<file path="src/rtl/microwave_pkg.sv">
// Shared encodings and digit widths for the microwave cook-time controller.
package microwave_pkg;

  localparam int unsigned DIGIT_W          = 4;
  localparam int unsigned STATE_W          = 2;
  localparam int unsigned BEEP_CNT_W       = 4;
  localparam int unsigned BCD_MAX_ONES     = 9;
  localparam int unsigned BCD_MAX_SEC_TENS = 5;

  localparam logic [STATE_W-1:0] ST_IDLE    = 2'd0;
  localparam logic [STATE_W-1:0] ST_COOKING = 2'd1;
  localparam logic [STATE_W-1:0] ST_PAUSED  = 2'd2;
  localparam logic [STATE_W-1:0] ST_DONE    = 2'd3;

  typedef struct packed {
    logic [DIGIT_W-1:0] min_tens;
    logic [DIGIT_W-1:0] min_ones;
    logic [DIGIT_W-1:0] sec_tens;
    logic [DIGIT_W-1:0] sec_ones;
  } bcd_time_t;

endpackage

</file>
<file path="src/rtl/bcd_digit_down.sv">
// One BCD digit of the mm:ss countdown: clear, shift-load, or decrement with wrap.
module bcd_digit_down
  import microwave_pkg::*;
#(
  parameter int unsigned WRAP = 9
) (
  input  logic               clk,
  input  logic               reset,
  input  logic               clear,
  input  logic               load_en,
  input  logic [DIGIT_W-1:0] load_val,
  input  logic               dec_en,
  output logic [DIGIT_W-1:0] digit,
  output logic               borrow_out
);

  logic [DIGIT_W-1:0] digit_q, digit_d;

  always_comb begin
    digit_d = digit_q;
    if (clear) begin
      digit_d = '0;
    end else if (load_en) begin
      digit_d = load_val;
    end else if (dec_en) begin
      digit_d = (digit_q == '0) ? DIGIT_W'(WRAP) : digit_q - DIGIT_W'(1);
    end
  end

  always_ff @(posedge clk) begin
    if (!reset) digit_q <= '0;
    else        digit_q <= digit_d;
  end

  assign digit      = digit_q;
  assign borrow_out = dec_en & (digit_q == '0);

endmodule

</file>
<file path="src/rtl/microwave_timer_ctrl.sv">
// Microwave cook-time controller: keypad setpoint entry, 1 Hz countdown,
// IDLE/COOKING/PAUSED/DONE sequencing, magnetron gate and end-of-cook beeper.
module microwave_timer_ctrl
  import microwave_pkg::*;
#(
  parameter int unsigned BEEP_TICKS = 3
) (
  input  logic               clk,
  input  logic               reset,
  input  logic               tick,
  input  logic               key_valid,
  input  logic [DIGIT_W-1:0] key_digit,
  input  logic               start,
  input  logic               stop_clear,
  input  logic               door_closed,
  output logic [DIGIT_W-1:0] min_tens,
  output logic [DIGIT_W-1:0] min_ones,
  output logic [DIGIT_W-1:0] sec_tens,
  output logic [DIGIT_W-1:0] sec_ones,
  output logic [STATE_W-1:0] state,
  output logic               magnetron_on,
  output logic               beep
);

  logic [STATE_W-1:0]    state_q, state_d;
  logic [BEEP_CNT_W-1:0] beep_cnt_q, beep_cnt_d;
  logic                  mag_q, beep_q;
  logic                  clear_c, load_c, dec_c;
  logic                  borrow_so, borrow_st, borrow_mo, borrow_mt;
  logic                  key_ok, digits_zero, digits_one;
  bcd_time_t             time_c;

  assign time_c      = {min_tens, min_ones, sec_tens, sec_ones};
  assign digits_zero = (time_c == 16'h0000);
  assign digits_one  = (time_c == 16'h0001);
  assign key_ok      = key_valid && (key_digit <= 4'd9);

  // Next-state decode; branch order inside each state encodes input priority.
  always_comb begin
    state_d    = state_q;
    beep_cnt_d = beep_cnt_q;
    clear_c    = 1'b0;
    load_c     = 1'b0;
    dec_c      = 1'b0;
    case (state_q)
      ST_IDLE: begin
        if (stop_clear) begin
          clear_c = 1'b1;
        end else if (start) begin
          if (door_closed && !digits_zero) state_d = ST_COOKING;
        end else if (key_ok) begin
          load_c = 1'b1;
        end
      end
      ST_COOKING: begin
        if (stop_clear || !door_closed) begin
          state_d = ST_PAUSED;
        end else if (tick) begin
          dec_c = 1'b1;
          // A borrow out of min_tens would mean underflow; treat it as finished.
          if (digits_one || borrow_mt) state_d = ST_DONE;
        end
      end
      ST_PAUSED: begin
        if (stop_clear) begin
          state_d = ST_IDLE;
          clear_c = 1'b1;
        end else if (start && door_closed) begin
          state_d = ST_COOKING;
        end
      end
      ST_DONE: begin
        if (stop_clear || !door_closed) begin
          state_d    = ST_IDLE;
          beep_cnt_d = '0;
        end else if (tick) begin
          if (beep_cnt_q == BEEP_CNT_W'(BEEP_TICKS - 1)) begin
            state_d    = ST_IDLE;
            beep_cnt_d = '0;
          end else begin
            beep_cnt_d = beep_cnt_q + BEEP_CNT_W'(1);
          end
        end
      end
      default: state_d = ST_IDLE;
    endcase
  end

  always_ff @(posedge clk) begin
    if (!reset) begin
      state_q    <= ST_IDLE;
      beep_cnt_q <= '0;
      mag_q      <= 1'b0;
      beep_q     <= 1'b0;
    end else begin
      state_q    <= state_d;
      beep_cnt_q <= beep_cnt_d;
      mag_q      <= (state_d == ST_COOKING);
      beep_q     <= (state_d == ST_DONE);
    end
  end

  assign state        = state_q;
  assign magnetron_on = mag_q;
  assign beep         = beep_q;

  // Digit chain, least significant first; entry shifts each digit one place left.
  bcd_digit_down #(.WRAP(BCD_MAX_ONES)) u_sec_ones (
    .clk(clk), .reset(reset), .clear(clear_c), .load_en(load_c),
    .load_val(key_digit), .dec_en(dec_c),
    .digit(sec_ones), .borrow_out(borrow_so)
  );

  bcd_digit_down #(.WRAP(BCD_MAX_SEC_TENS)) u_sec_tens (
    .clk(clk), .reset(reset), .clear(clear_c), .load_en(load_c),
    .load_val(sec_ones), .dec_en(borrow_so),
    .digit(sec_tens), .borrow_out(borrow_st)
  );

  bcd_digit_down #(.WRAP(BCD_MAX_ONES)) u_min_ones (
    .clk(clk), .reset(reset), .clear(clear_c), .load_en(load_c),
    .load_val(sec_tens), .dec_en(borrow_st),
    .digit(min_ones), .borrow_out(borrow_mo)
  );

  bcd_digit_down #(.WRAP(BCD_MAX_ONES)) u_min_tens (
    .clk(clk), .reset(reset), .clear(clear_c), .load_en(load_c),
    .load_val(min_ones), .dec_en(borrow_mo),
    .digit(min_tens), .borrow_out(borrow_mt)
  );

endmodule

</file>
<file path="config.mk">
export PLATFORM = ihp-sg13g2
export DESIGN_NAME = microwave_timer_ctrl
export DESIGN_NICKNAME = d
export VERILOG_FILES = /design/src/rtl/microwave_pkg.sv /design/src/rtl/bcd_digit_down.sv /design/src/rtl/microwave_timer_ctrl.sv
export SDC_FILE = /design/constraint.sdc
export NUM_CORES = 1
export LEC_CHECK = 0
export ABC_AREA = 1
export BUFFER_PORTS_ARGS = -buffer_cell sg13g2_buf_4
export CORE_MARGIN = 22
export CORE_UTILIZATION = 56
export CTS_CLUSTER_SIZE = 4
export DETAILED_ROUTE_END_ITERATION = 12
export PLACE_DENSITY = 0.77
export REMOVE_ABC_BUFFERS = 1
export SLEW_MARGIN = 0
export SYNTH_ARGS = -nofsm -noshare
export SYNTH_HDL_FRONTEND = slang
export SYNTH_SLANG_ARGS = --single-unit
</file>
<file path="constraint.sdc">
create_clock -name clk -period 1 [get_ports clk]
set_input_delay 0.1 -clock clk [delete_from_list [all_inputs] [get_ports clk]]
set_output_delay 0.1 -clock clk [all_outputs]
set_load 0.02 [all_outputs]
</file>
<file path="ihp-sg13g2_excerpts/config.mk">
# From ihp-sg13g2/config.mk (excerpt)
# A value set with ?= is a default, which the design's own settings replace.
export DONT_USE_CELLS += \
sg13g2_lgcp_1 \
sg13g2_sighold \
sg13g2_slgcp_1 \
sg13g2_dfrbp_2
export IO_PLACER_V ?= Metal2
export IO_PLACER_H ?= Metal3
export MIN_ROUTING_LAYER    ?= Metal2
export MAX_ROUTING_LAYER    ?= Metal5
</file>
<file path="ihp-sg13g2_excerpts/tech.lef">
# From ihp-sg13g2/lef/sg13g2_tech.lef (excerpt)
LAYER Metal1
  TYPE ROUTING ;
  DIRECTION HORIZONTAL ;
  PITCH 0.42 ;
  WIDTH 0.16 ;
END Metal1
LAYER Metal2
  TYPE ROUTING ;
  DIRECTION VERTICAL ;
  PITCH 0.48 ;
  WIDTH 0.20 ;
END Metal2
LAYER Metal3
  TYPE ROUTING ;
  DIRECTION HORIZONTAL ;
  PITCH 0.42 ;
  WIDTH 0.20 ;
END Metal3
LAYER Metal4
  TYPE ROUTING ;
  DIRECTION VERTICAL ;
  PITCH 0.48 ;
  WIDTH 0.20 ;
END Metal4
LAYER Metal5
  TYPE ROUTING ;
  DIRECTION HORIZONTAL ;
  PITCH 0.42 ;
  WIDTH 0.20 ;
END Metal5
# From ihp-sg13g2/lef/sg13g2_stdcell.lef (excerpt)
SITE CoreSite
  CLASS CORE ;
  SIZE 0.48 BY 3.78 ;
END CoreSite
</file>
<file path="ihp-sg13g2_excerpts/setRC.tcl">
# From ihp-sg13g2/setRC.tcl (excerpt)
# kohm/um and pF/um, for estimates until the routed wires are extracted.
set_layer_rc -layer Metal2 -resistance 2.53519E-03 -capacitance 1.69121E-04
set_layer_rc -layer Metal3 -resistance 1.54329E-03 -capacitance 1.82832E-04
set_layer_rc -layer Metal4 -resistance 6.31424E-04 -capacitance 1.66454E-04
set_layer_rc -layer Metal5 -resistance 6.84051E-04 -capacitance 8.57431E-05
set_wire_rc -signal -resistance 2.07259E-03 -capacitance 1.73072E-04
set_wire_rc -clock -resistance 2.48603E-03 -capacitance 1.44812E-04
</file>
<file path="ihp-sg13g2_excerpts/cells.lib">
/* Parts of the Liberty data used for synthesis and timing (excerpt, values as in the source). It
   holds, for a selection of cell families, the type with the most total area after synthesis of run
   1. It also covers part of the worst setup path after synthesis of run 1. Some of that path's arcs
   have their delay table, in full. Everything else is left out. */
/* ihp-sg13g2/lib/sg13g2_stdcell_typ_1p20V_25C.lib */
library (sg13g2_stdcell_typ_1p20V_25C) {
  delay_model : table_lookup;
  capacitive_load_unit (1,pf);
  leakage_power_unit : "1pW";
  time_unit : "1ns";
  voltage_unit : "1V";
  nom_temperature : 25;
  nom_voltage : 1.2;
  operating_conditions (sg13g2_stdcell_typ_1p20V_25C) {
    process : 1;
    temperature : 25;
    voltage : 1.2;
  }
  lu_table_template (TIMING_DELAY_7x7ds1) {
    variable_1 : input_net_transition;
    variable_2 : total_output_net_capacitance;
  }
  cell (sg13g2_a21oi_1) {
    area : 9.072;
    cell_leakage_power : 114.477;
    pin (Y) {
      direction : "output";
      function : "!((A1*A2)+B1)";
    }
    pin (A1) {
      direction : "input";
      capacitance : 0.00301392;
    }
    pin (A2) {
      direction : "input";
      capacitance : 0.00304949;
    }
    pin (B1) {
      direction : "input";
      capacitance : 0.00287829;
    }
  }
  cell (sg13g2_dfrbpq_1) {
    area : 48.9888;
    cell_leakage_power : 510.516;
    pin (Q) {
      direction : "output";
      function : "IQ";
    }
    pin (CLK) {
      direction : "input";
      capacitance : 0.00276968;
    }
    pin (D) {
      direction : "input";
      capacitance : 0.00141962;
    }
    pin (RESET_B) {
      direction : "input";
      capacitance : 0.00508666;
    }
    ff (IQ,IQN) {
      clear : "RESET_B'";
      clocked_on : "CLK";
      next_state : "D";
    }
  }
  cell (sg13g2_nand2_1) {
    area : 7.2576;
    cell_leakage_power : 81.2456;
    pin (Y) {
      direction : "output";
      function : "!(A*B)";
    }
    pin (A) {
      direction : "input";
      capacitance : 0.00288593;
    }
    pin (B) {
      direction : "input";
      capacitance : 0.00297812;
    }
  }
  cell (sg13g2_nand2b_1) {
    area : 9.072;
    pin (Y) {
      direction : "output";
      function : "!(!A_N*B)";
      timing () {
        related_pin : "B";
        timing_sense : negative_unate;
        timing_type : combinational;
        cell_fall (TIMING_DELAY_7x7ds1) {
          index_1 ("0.0186, 0.0966, 0.174, 0.3294, 0.6408, 1.263, 2.5074");
          index_2 ("0.001, 0.0234, 0.039, 0.0648, 0.108, 0.18, 0.3");
          values ( \
            "0.0378554, 0.132506, 0.196462, 0.302053, 0.478916, 0.773413, 1.26427", \
            "0.0611691, 0.167966, 0.232847, 0.338875, 0.515902, 0.81089, 1.30158", \
            "0.0754259, 0.198831, 0.266945, 0.37446, 0.551809, 0.846785, 1.33795", \
            "0.0940075, 0.24977, 0.326231, 0.441276, 0.622631, 0.918241, 1.40941", \
            "0.118875, 0.329258, 0.423382, 0.556032, 0.754215, 1.0608, 1.55492", \
            "0.15409, 0.447406, 0.570418, 0.737968, 0.97323, 1.31611, 1.83709", \
            "0.205912, 0.609021, 0.783527, 1.00924, 1.31097, 1.72908, 2.32408" \
          );
        }
      }
    }
    pin (A_N) {
      direction : "input";
      capacitance : 0.00224218;
    }
    pin (B) {
      direction : "input";
      capacitance : 0.00302537;
    }
  }
  cell (sg13g2_nor2_1) {
    area : 7.2576;
    cell_leakage_power : 82.9235;
    pin (Y) {
      direction : "output";
      function : "!(A+B)";
    }
    pin (A) {
      direction : "input";
      capacitance : 0.00304068;
    }
    pin (B) {
      direction : "input";
      capacitance : 0.00291906;
    }
  }
  cell (sg13g2_nor3_2) {
    area : 16.3296;
    pin (Y) {
      direction : "output";
      function : "!(A+B+C)";
      timing () {
        related_pin : "C";
        timing_sense : negative_unate;
        timing_type : combinational;
        cell_rise (TIMING_DELAY_7x7ds1) {
          index_1 ("0.0186, 0.0966, 0.174, 0.3294, 0.6408, 1.263, 2.5074");
          index_2 ("0.001, 0.0468, 0.078, 0.1296, 0.216, 0.36, 0.6");
          values ( \
            "0.0462979, 0.253526, 0.390759, 0.617562, 0.997037, 1.62928, 2.68308", \
            "0.0695274, 0.282839, 0.420789, 0.648393, 1.02916, 1.66096, 2.71514", \
            "0.0837911, 0.313448, 0.451341, 0.678827, 1.05892, 1.69223, 2.74592", \
            "0.103388, 0.372808, 0.514885, 0.74282, 1.1224, 1.75539, 2.80949", \
            "0.131708, 0.469908, 0.631673, 0.872589, 1.25616, 1.88833, 2.94145", \
            "0.171893, 0.606864, 0.806901, 1.08925, 1.50625, 2.1514, 3.20189", \
            "0.229713, 0.794729, 1.05377, 1.40776, 1.91268, 2.63493, 3.73142" \
          );
        }
      }
    }
    pin (A) {
      direction : "input";
      capacitance : 0.00575969;
    }
    pin (B) {
      direction : "input";
      capacitance : 0.0057518;
    }
    pin (C) {
      direction : "input";
      capacitance : 0.00557185;
    }
  }
  cell (sg13g2_o21ai_1) {
    area : 9.072;
    cell_leakage_power : 126.64;
    pin (Y) {
      direction : "output";
      function : "!((A1+A2)*B1)";
    }
    pin (A1) {
      direction : "input";
      capacitance : 0.00337155;
    }
    pin (A2) {
      direction : "input";
      capacitance : 0.0033406;
    }
    pin (B1) {
      direction : "input";
      capacitance : 0.00320963;
    }
  }
}
</file>
== The excerpt's cells in the synthesized netlist of run 1 ==
{| class="wikitable"
|+ Instances and area
! cell type !! number !! area (µm²)
|-
| dfrbpq_1 || 24 || 1175.7
|-
| nand2_1 || 38 || 275.8
|-
| a21oi_1 || 26 || 235.9
|-
| o21ai_1 || 19 || 172.4
|-
| nor2_1 || 23 || 166.9
|-
| nand2b_1 || 7 || 63.5
|-
| nor3_2 || 2 || 32.7
|-
| types not in the excerpt (19) || 79 || 680.3
|-
| all cells || 218 || 2803.2
|}

== Worst setup path after synthesis of run 1, arc by arc ==
Ideal clock, no wire load.

* Path kind: register to register
* Launch clock arrival: 0.0000 ns

{| class="wikitable"
|+ Arc by arc
! cell type !! arc !! transitions !! slew at the input (ns) !! fanout !! output load (pF) !! arc delay (ns)
|-
| dfrbpq_1 || CLK to Q || rise to fall || 0.0000 || 6 || 0.0373 || 0.2310
|-
| inv_1 || A to Y || fall to rise || 0.1201 || 1 || 0.0057 || 0.0626
|-
| nand2_2 || A to Y || rise to fall || 0.0501 || 3 || 0.0113 || 0.0607
|-
| nor3_2 || C to Y || fall to rise || 0.0608 || 3 || 0.0111 || 0.1052
|-
| nand2_2 || A to Y || rise to fall || 0.1102 || 4 || 0.0144 || 0.0876
|-
| nand2_2 || A to Y || fall to rise || 0.0689 || 4 || 0.0144 || 0.0564
|-
| nand2_2 || A to Y || rise to fall || 0.0640 || 6 || 0.0207 || 0.0884
|-
| nor2b_2 || A to Y || fall to rise || 0.0785 || 4 || 0.0123 || 0.0828
|-
| nand2b_1 || B to Y || rise to fall || 0.0775 || 1 || 0.0030 || 0.0649
|-
| a21oi_1 || A1 to Y || fall to rise || 0.0387 || 1 || 0.0014 || 0.0560
|}

* Arrival time: 0.8956 ns
* Required time: 0.8736 ns
* Setup slack: -0.0220 ns

==> results by group, run 1 <==
CTS
  – Worst skew pair latency: about 0.20 ns
  – Post-CTS Hold Buffers: 0
  – H-tree levels: 2
  – Clock tree buffer depth: 2
  – Clock transition at the registers of the reported paths: ~0.050 ns
  – Root Driver: buf_4
  – Clk sink count: 24
  – Number of clock buffers inserted by TritonCTS: 5
  – CTS tree: done

Routing
  – Vias per std cell: between 5 and 6
  – DR iter-0 viols: ~110
  – Post-route antenna net violation count: 0
  – Per-cell routed wire length: ~19 um
  – Final wirelength: 6180 um
  – DRC: 0
  – Via count: about 1700
  – Metal3 WL: between 2000 and 3000 um
  – Metal4 Wirelength: approximately 280 um
  – Routed length on Metal2: around 3300 um
  – DRT Pass-1 Iters: 4

Critical path
  – Reg2reg end: u_min_tens.digit[0]
  – Crit Path Max Fanout: 8
  – WS Path Type: register to register
  – Arrival @ worst endpoint: about 1.2 ns
  – Critical Path RT: between 1 and 1.5 ns
  – R2r setup slk: -0.09 ns
  – R2R cell count: 9
  – Critical R2R Launch: state[1]
  – Startpoint Class: register
  – CP endpoint kind: register

Global route
  – Initial antenna violation count: 0
  – Largest net degree at the start of global routing: 9
  – Total grt overflow: 0
  – GRT Total Usage: 0.0672
  – First-pass GRT wire length: around 9600 um
  – Vias in the first global route: ~1700

Place
  – Pre-CTS worst setup slack: -0.0764 ns
  – HPWL after DPL: between 4000 and 5000 um
  – GP Congestion: between 0.5 and 0.6
  – Buffers on Ports: 30

Min path
  – Hold EP: state[0]
  – Worst hold path type: input pin to register
  – HP Start: reset
  – Hold Path Stages: 3

Die
  – Die Span X: approximately 110 um
  – TAP cells: 0
  – Placeable Area: between 4000 and 5000 sq um
  – Row count: 18
  – IO Pins: 31
  – Starting density of the core: 0.584
  – Die height: between 100 and 150 um
  – Die Footprint: about 13000 sq um

Timing
  – Max Freq: between 0.9 and 1 GHz
  – Worst slew pin tran: 0.217 ns
  – Slew headroom: 0.913
  – RSZ-0062 raised after global routing: true
  – Final period utilization: 1.09
  – Final clock skew: slightly above 0.006 ns
  – Final hold vios: 0
  – Min Tclk post-route: approximately 1.1 ns
  – Fin. max-slew vios: 0
  – Final setup margin: -0.0866 ns
  – Setup violations, final: 14
  – Max-fanout violation count: 0
  – Min Hold Slack: 0.0654 ns

Logic synthesis
  – Largest family of logic cells by synthesized area: simple AND/OR/NAND/NOR gates
  – Synth Flop Type: dfrbpq_1
  – Avg Cell Area, Syn: between 10 and 15 sq um
  – Post-synthesis mux area share: 0
  – Mapped Cells: 218
  – Synth Register Bits: 24
  – Post-synthesis sequential area ratio: 0.419
  – Synth unique cells: 26
  – Post-synthesis compound-gate area fraction: 0.172
  – Area of the mapped netlist: 2800 sq um
  – Ys Warns: 1
  – XOR/XNOR Fraction of Synth Area: 0.0207
  – Simple-gate share of the synthesized area: 0.321

Status
  – Status: finished, violations left
  – Failing checks: negative setup slack

Final layout
  – Diode count: 0
  – Nets: 343
  – Share of layout cells above drive strength 1: 0.291
  – Utilization after layout: 0.849
  – Area grow syn2layout: 45.4%

Power and ir drop
  – P_leak: just over 70 nW
  – Power per cell area: between 400 and 500 nW/um^2
  – Max rail drop VDD: 0.00512 V
  – Design Power: 1.95 mW

Flow run
  – Max_cap viols: 0
registers in the layout, summed over array words and instances (netlist names):
| signal | cells |
|---|---|
| u_sec_ones.digit | 4 |
| u_sec_tens.digit | 4 |
| beep_cnt_q | 4 |
| state | 2 |
| u_min_ones.digit | 4 |
| beep | 1 |
| magnetron_on | 1 |
| u_min_tens.digit | 4 |
placed cells by master, fill, tap and decap left out:
cell / netlist / layout
xnor2_1: 2 / 2
and2_1: 2 / 2
buf_4: 0 / 40
nor2_1: 23 / 16
tiehi: 1 / 24
o21ai_1: 19 / 19
nor3_2: 2 / 3
nand3_1: 12 / 12
nand4_1: 1 / 1
nor3_1: 4 / 3
buf_2: 2 / 5
buf_1: 1 / 45
inv_2: 1 / 2
nor2b_1: 8 / 7
nand2_2: 5 / 22
nand2_1: 38 / 21
dfrbpq_1: 24 / 21
nor2_2: 3 / 10
a21oi_1: 26 / 21
a21o_1: 3 / 3
nand2b_1: 7 / 7
inv_1: 27 / 26
a21oi_2: 1 / 6
nor2b_2: 1 / 2
nand2b_2: 1 / 1
xor2_1: 2 / 2
dfrbpq_2: 0 / 3
buf_8: 0 / 2
a22oi_1: 2 / 2
synth_stat cells (2+ instances only):
cell type,number,area [sq um]
nor2b_1,8,72.6
xnor2_1,2,29.0
and2_1,2,18.1
nand2b_1,7,63.5
nor3_1,4,36.3
nor3_2,2,32.7
nand2_1,38,276
nand3_1,12,109
buf_2,2,18.1
a22oi_1,2,21.7
inv_1,27,147
dfrbpq_1,24,1180
o21ai_1,19,172
nor2_1,23,167
xor2_1,2,29.0
nor2_2,3,32.7
a21oi_1,26,236
nand2_2,5,54.4
a21o_1,3,38.1
what timing repair did:
action | 4_1_cts | 5_1_grt
setup buffers | 4 | 10
resized for setup | 10 | 36
pin swaps | 5 | 9
setup endpoints to repair | 17 | 22
layer usage:
metal	global-route usage	part of all wire	vias to the layer above
Metal5	0	0	-
Metal4	0.000379	0.046	0
Metal3	0.104	0.42	46
Metal2	0.173	0.53	744
Metal1	-	-	926
stage by stage:
step / cell area [sq um] / cells / setup TNS [ns]
after detailed placement: 3700 / 311 / -0.429
after global placement: 3700 / 311 / -0.313
after CTS: 3850 / 320 / -0.0350
final: 4080 / 330 / -0.604
after global routing: 4080 / 330 / -2.17
after floorplan: 2940 / 238 / -3.46
logic make-up after synthesis:
kind of cell | Yosys count
XOR/XNOR | 4
AND/OR/NAND/NOR | 107
other | 1
AO/OA/AOI/OAI | 51
buffers and inverters | 31
flip-flops | 24
final cells by class:
class | instances | area (sq um)
clock buffers | 5 | 72.6
fillers | 209 | 724
inverters | 28 | 156
multi-input cells | 162 | 1570
flip-flops and latches | 24 | 1180
tie cells | 24 | 174
repair buffers | 87 | 927
critical path, stage by stage, from the launching register on:
cell	delay, ns
dfrbpq_2	0.20
nor3_2	0.09
buf_1	0.10
nand2_2	0.05
nor2b_2	0.10
buf_4	0.15
nand2_1	0.07
o21ai_1	0.07
nand2_2	0.08
a21oi_2	0.06
report_power, final:
part / internal, mW / switching [mW]
Combinational: 0.109 / 0.129
Clock: 0.185 / 0.213
Sequential: 1.31 / 0.00452
how the worst max path moves through the flow:
stage | startpoint | end
finish | state[1] | u_min_tens.digit[0]
CTS | state[1] | u_min_ones.digit[0]
global placement | state[1] | u_min_tens.digit[1]
detailed placement | state[1] | u_min_ones.digit[0]
global route | state[0] | u_min_tens.digit[2]
floorplan | state[1] | u_min_tens.digit[1]
No activity file was read; power rests on OpenSTA's default activity.
==> run 2, diff against run 1 <==
--- a/config.mk
+++ b/config.mk
@@ -12,8 +12,7 @@
 export CTS_CLUSTER_SIZE = 4
 export DETAILED_ROUTE_END_ITERATION = 12
 export PLACE_DENSITY = 0.77
-export REMOVE_ABC_BUFFERS = 1
-export SLEW_MARGIN = 0
+export SLEW_MARGIN = 5
 export SYNTH_ARGS = -nofsm -noshare
 export SYNTH_HDL_FRONTEND = slang
 export SYNTH_SLANG_ARGS = --single-unit
==> run 2 against run 1 <==
  * The flow still finishes with violations (negative setup slack)
  * Via count grew 1.6%
  * Register-to-register slack improved by 0.02 ns
  * Clock power rose by 9.5%
  * Worst hold slack worse by 0.0017 ns
  * Maximum frequency rose by 1.5%
  * Critical path depth is 1 lower
  * Clock-buffer cell count increased by 3
  * Largest cell class unchanged
==> results by group, run 2 (same netlist as run 1, synthesis figures left out) <==
Critical path
  – Critical R2R Launch: state[1]
  – WS Path Type: register to register
  – R2R cell count: 8
  – CP endpoint kind: register
  – Reg2reg end: u_min_tens.digit[1]
  – Crit Path Max Fanout: 5
  – Arrival @ worst endpoint: around 1.2 ns
  – Startpoint Class: register
  – R2r setup slk: -0.07 ns
  – Critical Path RT: about 1.1 ns

Timing
  – Max Freq: around 0.93 GHz
  – Worst slew pin tran: between 0.1 and 0.15 ns
  – Slew headroom: 0.942
  – RSZ-0062 raised after global routing: true
  – Final hold vios: 0
  – Fin. max-slew vios: 0
  – Min Hold Slack: between 0.06 and 0.07 ns
  – Final clock skew: roughly 0.0023 ns
  – Final period utilization: 1.07
  – Min Tclk post-route: about 1.1 ns
  – Max-fanout violation count: 0
  – Setup violations, final: 12
  – Final setup margin: -0.0709 ns
  – TNS Setup: -0.408 ns

CTS
  – CTS tree: done
  – Clock transition at the registers of the reported paths: approximately 0.050 ns
  – Root Driver: buf_4
  – Worst skew pair latency: ~0.20 ns
  – Clk sink count: 24
  – Post-CTS Hold Buffers: 0
  – Number of clock buffers inserted by TritonCTS: 5
  – Clock tree buffer depth: 2
  – H-tree levels: 2

Place
  – GP Congestion: 0.499
  – HPWL after DPL: ~4700 um
  – Pre-CTS worst setup slack: -0.104 ns
  – Buffers on Ports: 30
  – Inst Count DP: between 300 and 400

Final layout
  – Area grow syn2layout: 48.0%
  – Diode count: 0
  – Most frequent cells in the layout: buf_1 (51), buf_4 (40), nand2_1 (25)
  – Fin cells: 337
  – Commonest non-fill, non-tap cell in the layout: buf_1
  – Share of layout cells above drive strength 1: 0.291
  – Filler instances: between 200 and 250
  – Nets: approximately 350

Min path
  – HP Start: reset
  – Hold EP: state[0]
  – Hold Path Stages: 3
  – Worst hold path type: input pin to register

Routing
  – DRT Pass-1 Iters: 4
  – Final wirelength: ~6400 um
  – DRC: 0
  – Vias per std cell: 5.17
  – Per-cell routed wire length: between 15 and 20 um
  – Post-route antenna net violation count: 0
  – Via count: 1743
  – DR iter-0 viols: 112

Status
  – Failing checks: negative setup slack
  – Status: finished, violations left

Die
  – Die Span X: 115 um
  – Die height: 115 um
  – Starting density of the core: 0.584
  – IO Pins: 31
  – Row count: 18
  – Die Footprint: 13200 sq um
  – TAP cells: 0
  – Placeable Area: roughly 4800 sq um

Global route
  – GRT Total Usage: 0.0662
  – Total grt overflow: 0
  – First-pass GRT wire length: 9350 um
  – Largest net degree at the start of global routing: 9
  – Initial antenna violation count: 0
  – Vias in the first global route: 1672

Power and ir drop
  – Max rail drop VDD: 0.00747 V
  – Power per cell area: slightly below 500 nW/um^2
  – P_leak: 68.3 nW

Flow run
  – Max_cap viols: 0
[run 2: area by class of cell]
cell class                      instances  area (sq um)  area share
Clock buffer                            8          94.3      0.0227
Inverter                               28           161      0.0389
Multi-Input combinational cell        162          1540       0.372
Sequential cell                        24          1190       0.286
Tie cell                               24           174      0.0420
Timing Repair Buffer                   91           987       0.238
[run 2: repair_timing]
action                                  CTS  global route
gates resized for setup                  11            27
setup buffers                             4            11
endpoints found under the setup margin   16            22
pin swaps                                 7            12
[run 2: routing by layer]
metal / part of all wire / up-vias / wire length [um] / track usage
Metal5: 0 / - / 0 / 0
Metal4: 0.048 / 0 / 308 / 0.00265
Metal3: 0.41 / 52 / 2580 / 0.0979
Metal2: 0.55 / 754 / 3480 / 0.175
Metal1: - / 937 / - / -
[run 2: report_power, final]
| part | switching [mW] | total (mW) | internal, mW |
|---|---|---|---|
| combinational | 0.127 | 0.240 | 0.112 |
| clock | 0.217 | 0.436 | 0.218 |
| sequential | 0.00479 | 1.32 | 1.31 |
| total | 0.350 | 1.99 | 1.64 |
[run 2: worst max-delay path by stage]
stage,end,startpoint,slack (ns)
after detailed placement,u_min_tens.digit[3],key_valid,-0.10
after global placement,u_min_tens.digit[3],key_valid,-0.07
after global routing,u_min_tens.digit[1],state[1],-0.13
after floorplan,u_min_tens.digit[2],u_sec_ones.digit[3],0.003
after CTS,u_min_tens.digit[1],state[1],-0.009
final,u_min_tens.digit[1],state[1],-0.07
[run 2: worst max-delay path, stage by stage, from the launching register on]
cell and delay, ns:
dfrbpq_2 0.20, nor3_2 0.12, nand3_1 0.11, buf_2 0.12, nand2_2 0.06, nand3_1 0.11
buf_4 0.11, nand2_1 0.06, a21oi_2 0.07
[run 2: metrics by stage]
step                utilization  cell area (sq um)  total power [mW]
detailed placement        0.790               3790              1.54
global route              0.864               4150              2.06
global placement          0.790               3790              1.53
finish                    0.864               4150              1.99
floorplan                     -               2980              1.45
CTS                       0.828               3980              1.97
==> run 3, diff against run 2 <==
--- a/config.mk
+++ b/config.mk
@@ -8,11 +8,12 @@
 export ABC_AREA = 1
 export BUFFER_PORTS_ARGS = -buffer_cell sg13g2_buf_4
 export CORE_MARGIN = 22
-export CORE_UTILIZATION = 56
+export CORE_UTILIZATION = 57
 export CTS_CLUSTER_SIZE = 4
 export DETAILED_ROUTE_END_ITERATION = 12
 export PLACE_DENSITY = 0.77
 export SLEW_MARGIN = 5
 export SYNTH_ARGS = -nofsm -noshare
 export SYNTH_HDL_FRONTEND = slang
+export SYNTH_HIERARCHICAL = 1
 export SYNTH_SLANG_ARGS = --single-unit
==> run 3 against run 2 <==
  * The flow still finishes with violations (negative setup slack)
  * Utilization fell by 0.94 points
  * Largest cell class unchanged
  * Cell area rose by 8.0%
  * Worst hold slack improved by 0.026 ns
  * Critical path type unchanged
  * Wire length is 4.8% higher
  * Critical endpoint is now magnetron_on
  * Setup slack worse by 0.27 ns
  * Flip-flop and latch count unchanged
  * Critical path depth up 8
  * Die area rose by 4.1%
  * Cell count is 7.4% higher
==> results by group, run 3 <==
Place
  – GP Congestion: about 0.52
  – Inst Count DP: between 300 and 400
  – Buffers on Ports: 30
  – HPWL after DPL: about 5100 um
  – Area after DPL: around 4000 sq um

Die
  – Die Span X: ~120 um
  – Die height: between 100 and 150 um
  – Row count: 19
  – IO Pins: 31
  – Placeable Area: roughly 5200 sq um
  – TAP cells: 0
  – Starting density of the core: 0.581
  – Die Footprint: between 10000 and 15000 sq um

Timing
  – Final period utilization: 1.34
  – Max-fanout violation count: 0
  – Worst slew pin tran: approximately 0.23 ns
  – Fin. max-slew vios: 0
  – Final hold vios: 0
  – Setup violations, final: 17
  – Slew headroom: 0.909
  – Final clock skew: around 0.0046 ns
  – Final setup margin: -0.343 ns
  – RSZ-0062 raised after global routing: true
  – Max Freq: approximately 0.74 GHz
  – Min Hold Slack: just under 0.09 ns
  – Min Tclk post-route: about 1.3 ns

Routing
  – Final wirelength: about 6700 um
  – DRT Pass-1 Iters: 4
  – Via count: between 1500 and 2000
  – Vias per std cell: between 5 and 6
  – Metal3 WL: 2800 um
  – Post-route antenna net violation count: 0
  – Per-cell routed wire length: 18.4 um
  – DRC: 0
  – Metal4 Wirelength: between 300 and 400 um
  – Routed length on Metal2: approximately 3500 um
  – DR iter-0 viols: approximately 100

Flow run
  – Max_cap viols: 0

Logic synthesis
  – Synth unique cells: 24
  – Count leader, synth: nor2_1
  – Synth area leaders: dfrbpq_1 (39%), nor2_1 (7.6%), inv_1 (5.5%)
  – Mapped Cells: 241
  – Post-synthesis sequential area ratio: 0.386
  – Avg Cell Area, Syn: about 13 sq um
  – Synth Register Bits: 24
  – Ys Warns: 7
  – Synth top cells by count: nor2_1 (32), inv_1 (31), dfrbpq_1 (24)
  – Synth Flop Type: dfrbpq_1
  – Area leader, netlist: dfrbpq_1
  – Top cell type's share of synthesized area: 0.386
  – Area of the mapped netlist: between 3000 and 4000 sq um

Final layout
  – Commonest non-fill, non-tap cell in the layout: buf_1
  – Final instance area: between 4000 and 5000 sq um
  – Area grow syn2layout: 47.2%
  – Diode count: 0
  – Fin cells: 362
  – Most frequent cells in the layout: buf_1 (53), buf_4 (38), inv_1 (26), nor2_1 (26), tiehi (24)
  – Utilization after layout: 0.855
  – Nets: approximately 370
  – Filler instances: 203
  – Share of layout cells above drive strength 1: 0.334

CTS
  – Clk sink count: 24
  – CTS tree: done
  – Clock transition at the registers of the reported paths: 0.05 ns
  – Clock tree buffer depth: 2
  – H-tree levels: 2
  – Worst skew pair latency: around 0.19 ns
  – Number of clock buffers inserted by TritonCTS: 5
  – Root Driver: buf_4

Critical path
  – Crit Path Max Fanout: 2
  – R2r setup slk: -0.34 ns
  – WS Path Type: register to register
  – Critical Path RT: ~1.1 ns
  – Critical R2R Launch: state[1]
  – R2R cell count: 16
  – Arrival @ worst endpoint: between 1 and 1.5 ns
  – Reg2reg end: magnetron_on
  – Startpoint Class: register
  – CP endpoint kind: register

Power and ir drop
  – Comb pwr share: 0.095
  – Switching share of power: 0.164
  – Design Power: 1.92 mW
  – Internal power: between 1.5 and 2 mW
  – P_leak: 86.2 nW
  – NetSw: 0.315 mW
  – Reg power frac: 0.680
  – Power per cell area: 429 nW/um^2
  – Clock share of power: 0.225
  – Max rail drop VDD: 0.00513 V

Global route
  – First-pass GRT wire length: between 10000 and 15000 um
  – GRT Total Usage: 0.0678
  – Vias in the first global route: 1861
  – Largest net degree at the start of global routing: 9
  – Total grt overflow: 0
  – Initial antenna violation count: 0

Min path
  – Worst hold path type: input pin to register
  – Hold Path Stages: 3
  – HP Start: reset
  – Hold EP: beep

Status
  – Status: finished, violations left
  – Failing checks: negative setup slack
run 3: cell types whose count changed in the layout (fill, tap and decap cells not counted), moves of 3 or more:
cell,before,now
a21o_1,3,0
a21oi_1,23,12
a21oi_2,4,7
a22oi_1,2,8
and2_1,2,5
buf_8,4,9
inv_1,23,26
inv_4,0,3
nand2_1,25,17
nor2_1,15,26
nor2_2,11,21
nor2b_1,7,15
o21ai_1,19,12
run 3: area by class of cell:
type	count	area, sq um	area share
clock buffers	8	94.3	0.0211
flip-flops and latches	24	1190	0.266
inverters	34	221	0.0494
tie cells	24	174	0.0389
repair buffers	94	1070	0.239
multi-input cells	178	1730	0.385
run 3: how the worst max path moves through the flow:
stage	start	to	slack, ns	cells past startpoint
2_1_floorplan	state[1]	beep	-0.45	16
3_3_place_gp	stop_clear	beep	-0.33	19
3_5_place_dp	stop_clear	beep	-0.39	19
4_1_cts	state[1]	beep	-0.32	16
5_1_grt	state[1]	beep	-0.46	16
6_report	state[1]	magnetron_on	-0.34	16
run 3: routing by layer:
layer / track usage / vias up / part of all wire
Metal5: 0 / - / 0
Metal4: 0 / 0 / 0.052
Metal3: 0.103 / 66 / 0.42
Metal2: 0.177 / 840 / 0.53
Metal1: - / 999 / -
run 3: kinds of logic after synthesis:
logic type      Yosys count  share of synthesized area
flops                    24                      0.386
other cells               5                     0.0119
compound gates           39                      0.126
simple gates            137                      0.398
buf+inv                  34                     0.0674
xor+xnor                  2                    0.00954
run 3: power by group through the flow:
stage               clock network [mW]  logic, mW  registers, mW
CTS                              0.440      0.165           1.30
global placement                     0      0.157           1.32
floorplan                            0     0.0829           1.33
detailed placement                   0      0.159           1.32
finish                           0.432      0.183           1.31
global route                     0.476      0.200           1.30
run 3: critical path: stages, from the launching register on:
cell and delay, ns:
dfrbpq_2 0.19, inv_2 0.03, nand3_1 0.09, nor2b_1 0.09
inv_1 0.06, nor3_2 0.09, and2_2 0.14, inv_4 0.03
nor3_2 0.11, inv_2 0.05, nor3_2 0.06, nor2_1 0.04
nand2_1 0.04, nand2_2 0.05, nand2_2 0.04, buf_1 0.07
nor2b_1 0.04
run 3: per-stage QoR:
stage                     TNS [ns]  setup WS [ns]
final                        -3.33         -0.343
after floorplan              -6.13         -0.451
after global routing         -4.95         -0.456
after global placement       -3.26         -0.328
after CTS                    -3.41         -0.320
after detailed placement     -3.84         -0.388
run 3: timing repair:
item	4_1_cts	5_1_grt
pin swaps	8	15
setup buffers	16	6
hold buffers	0	0
setup endpoints to repair	18	24
gates resized for setup	10	42
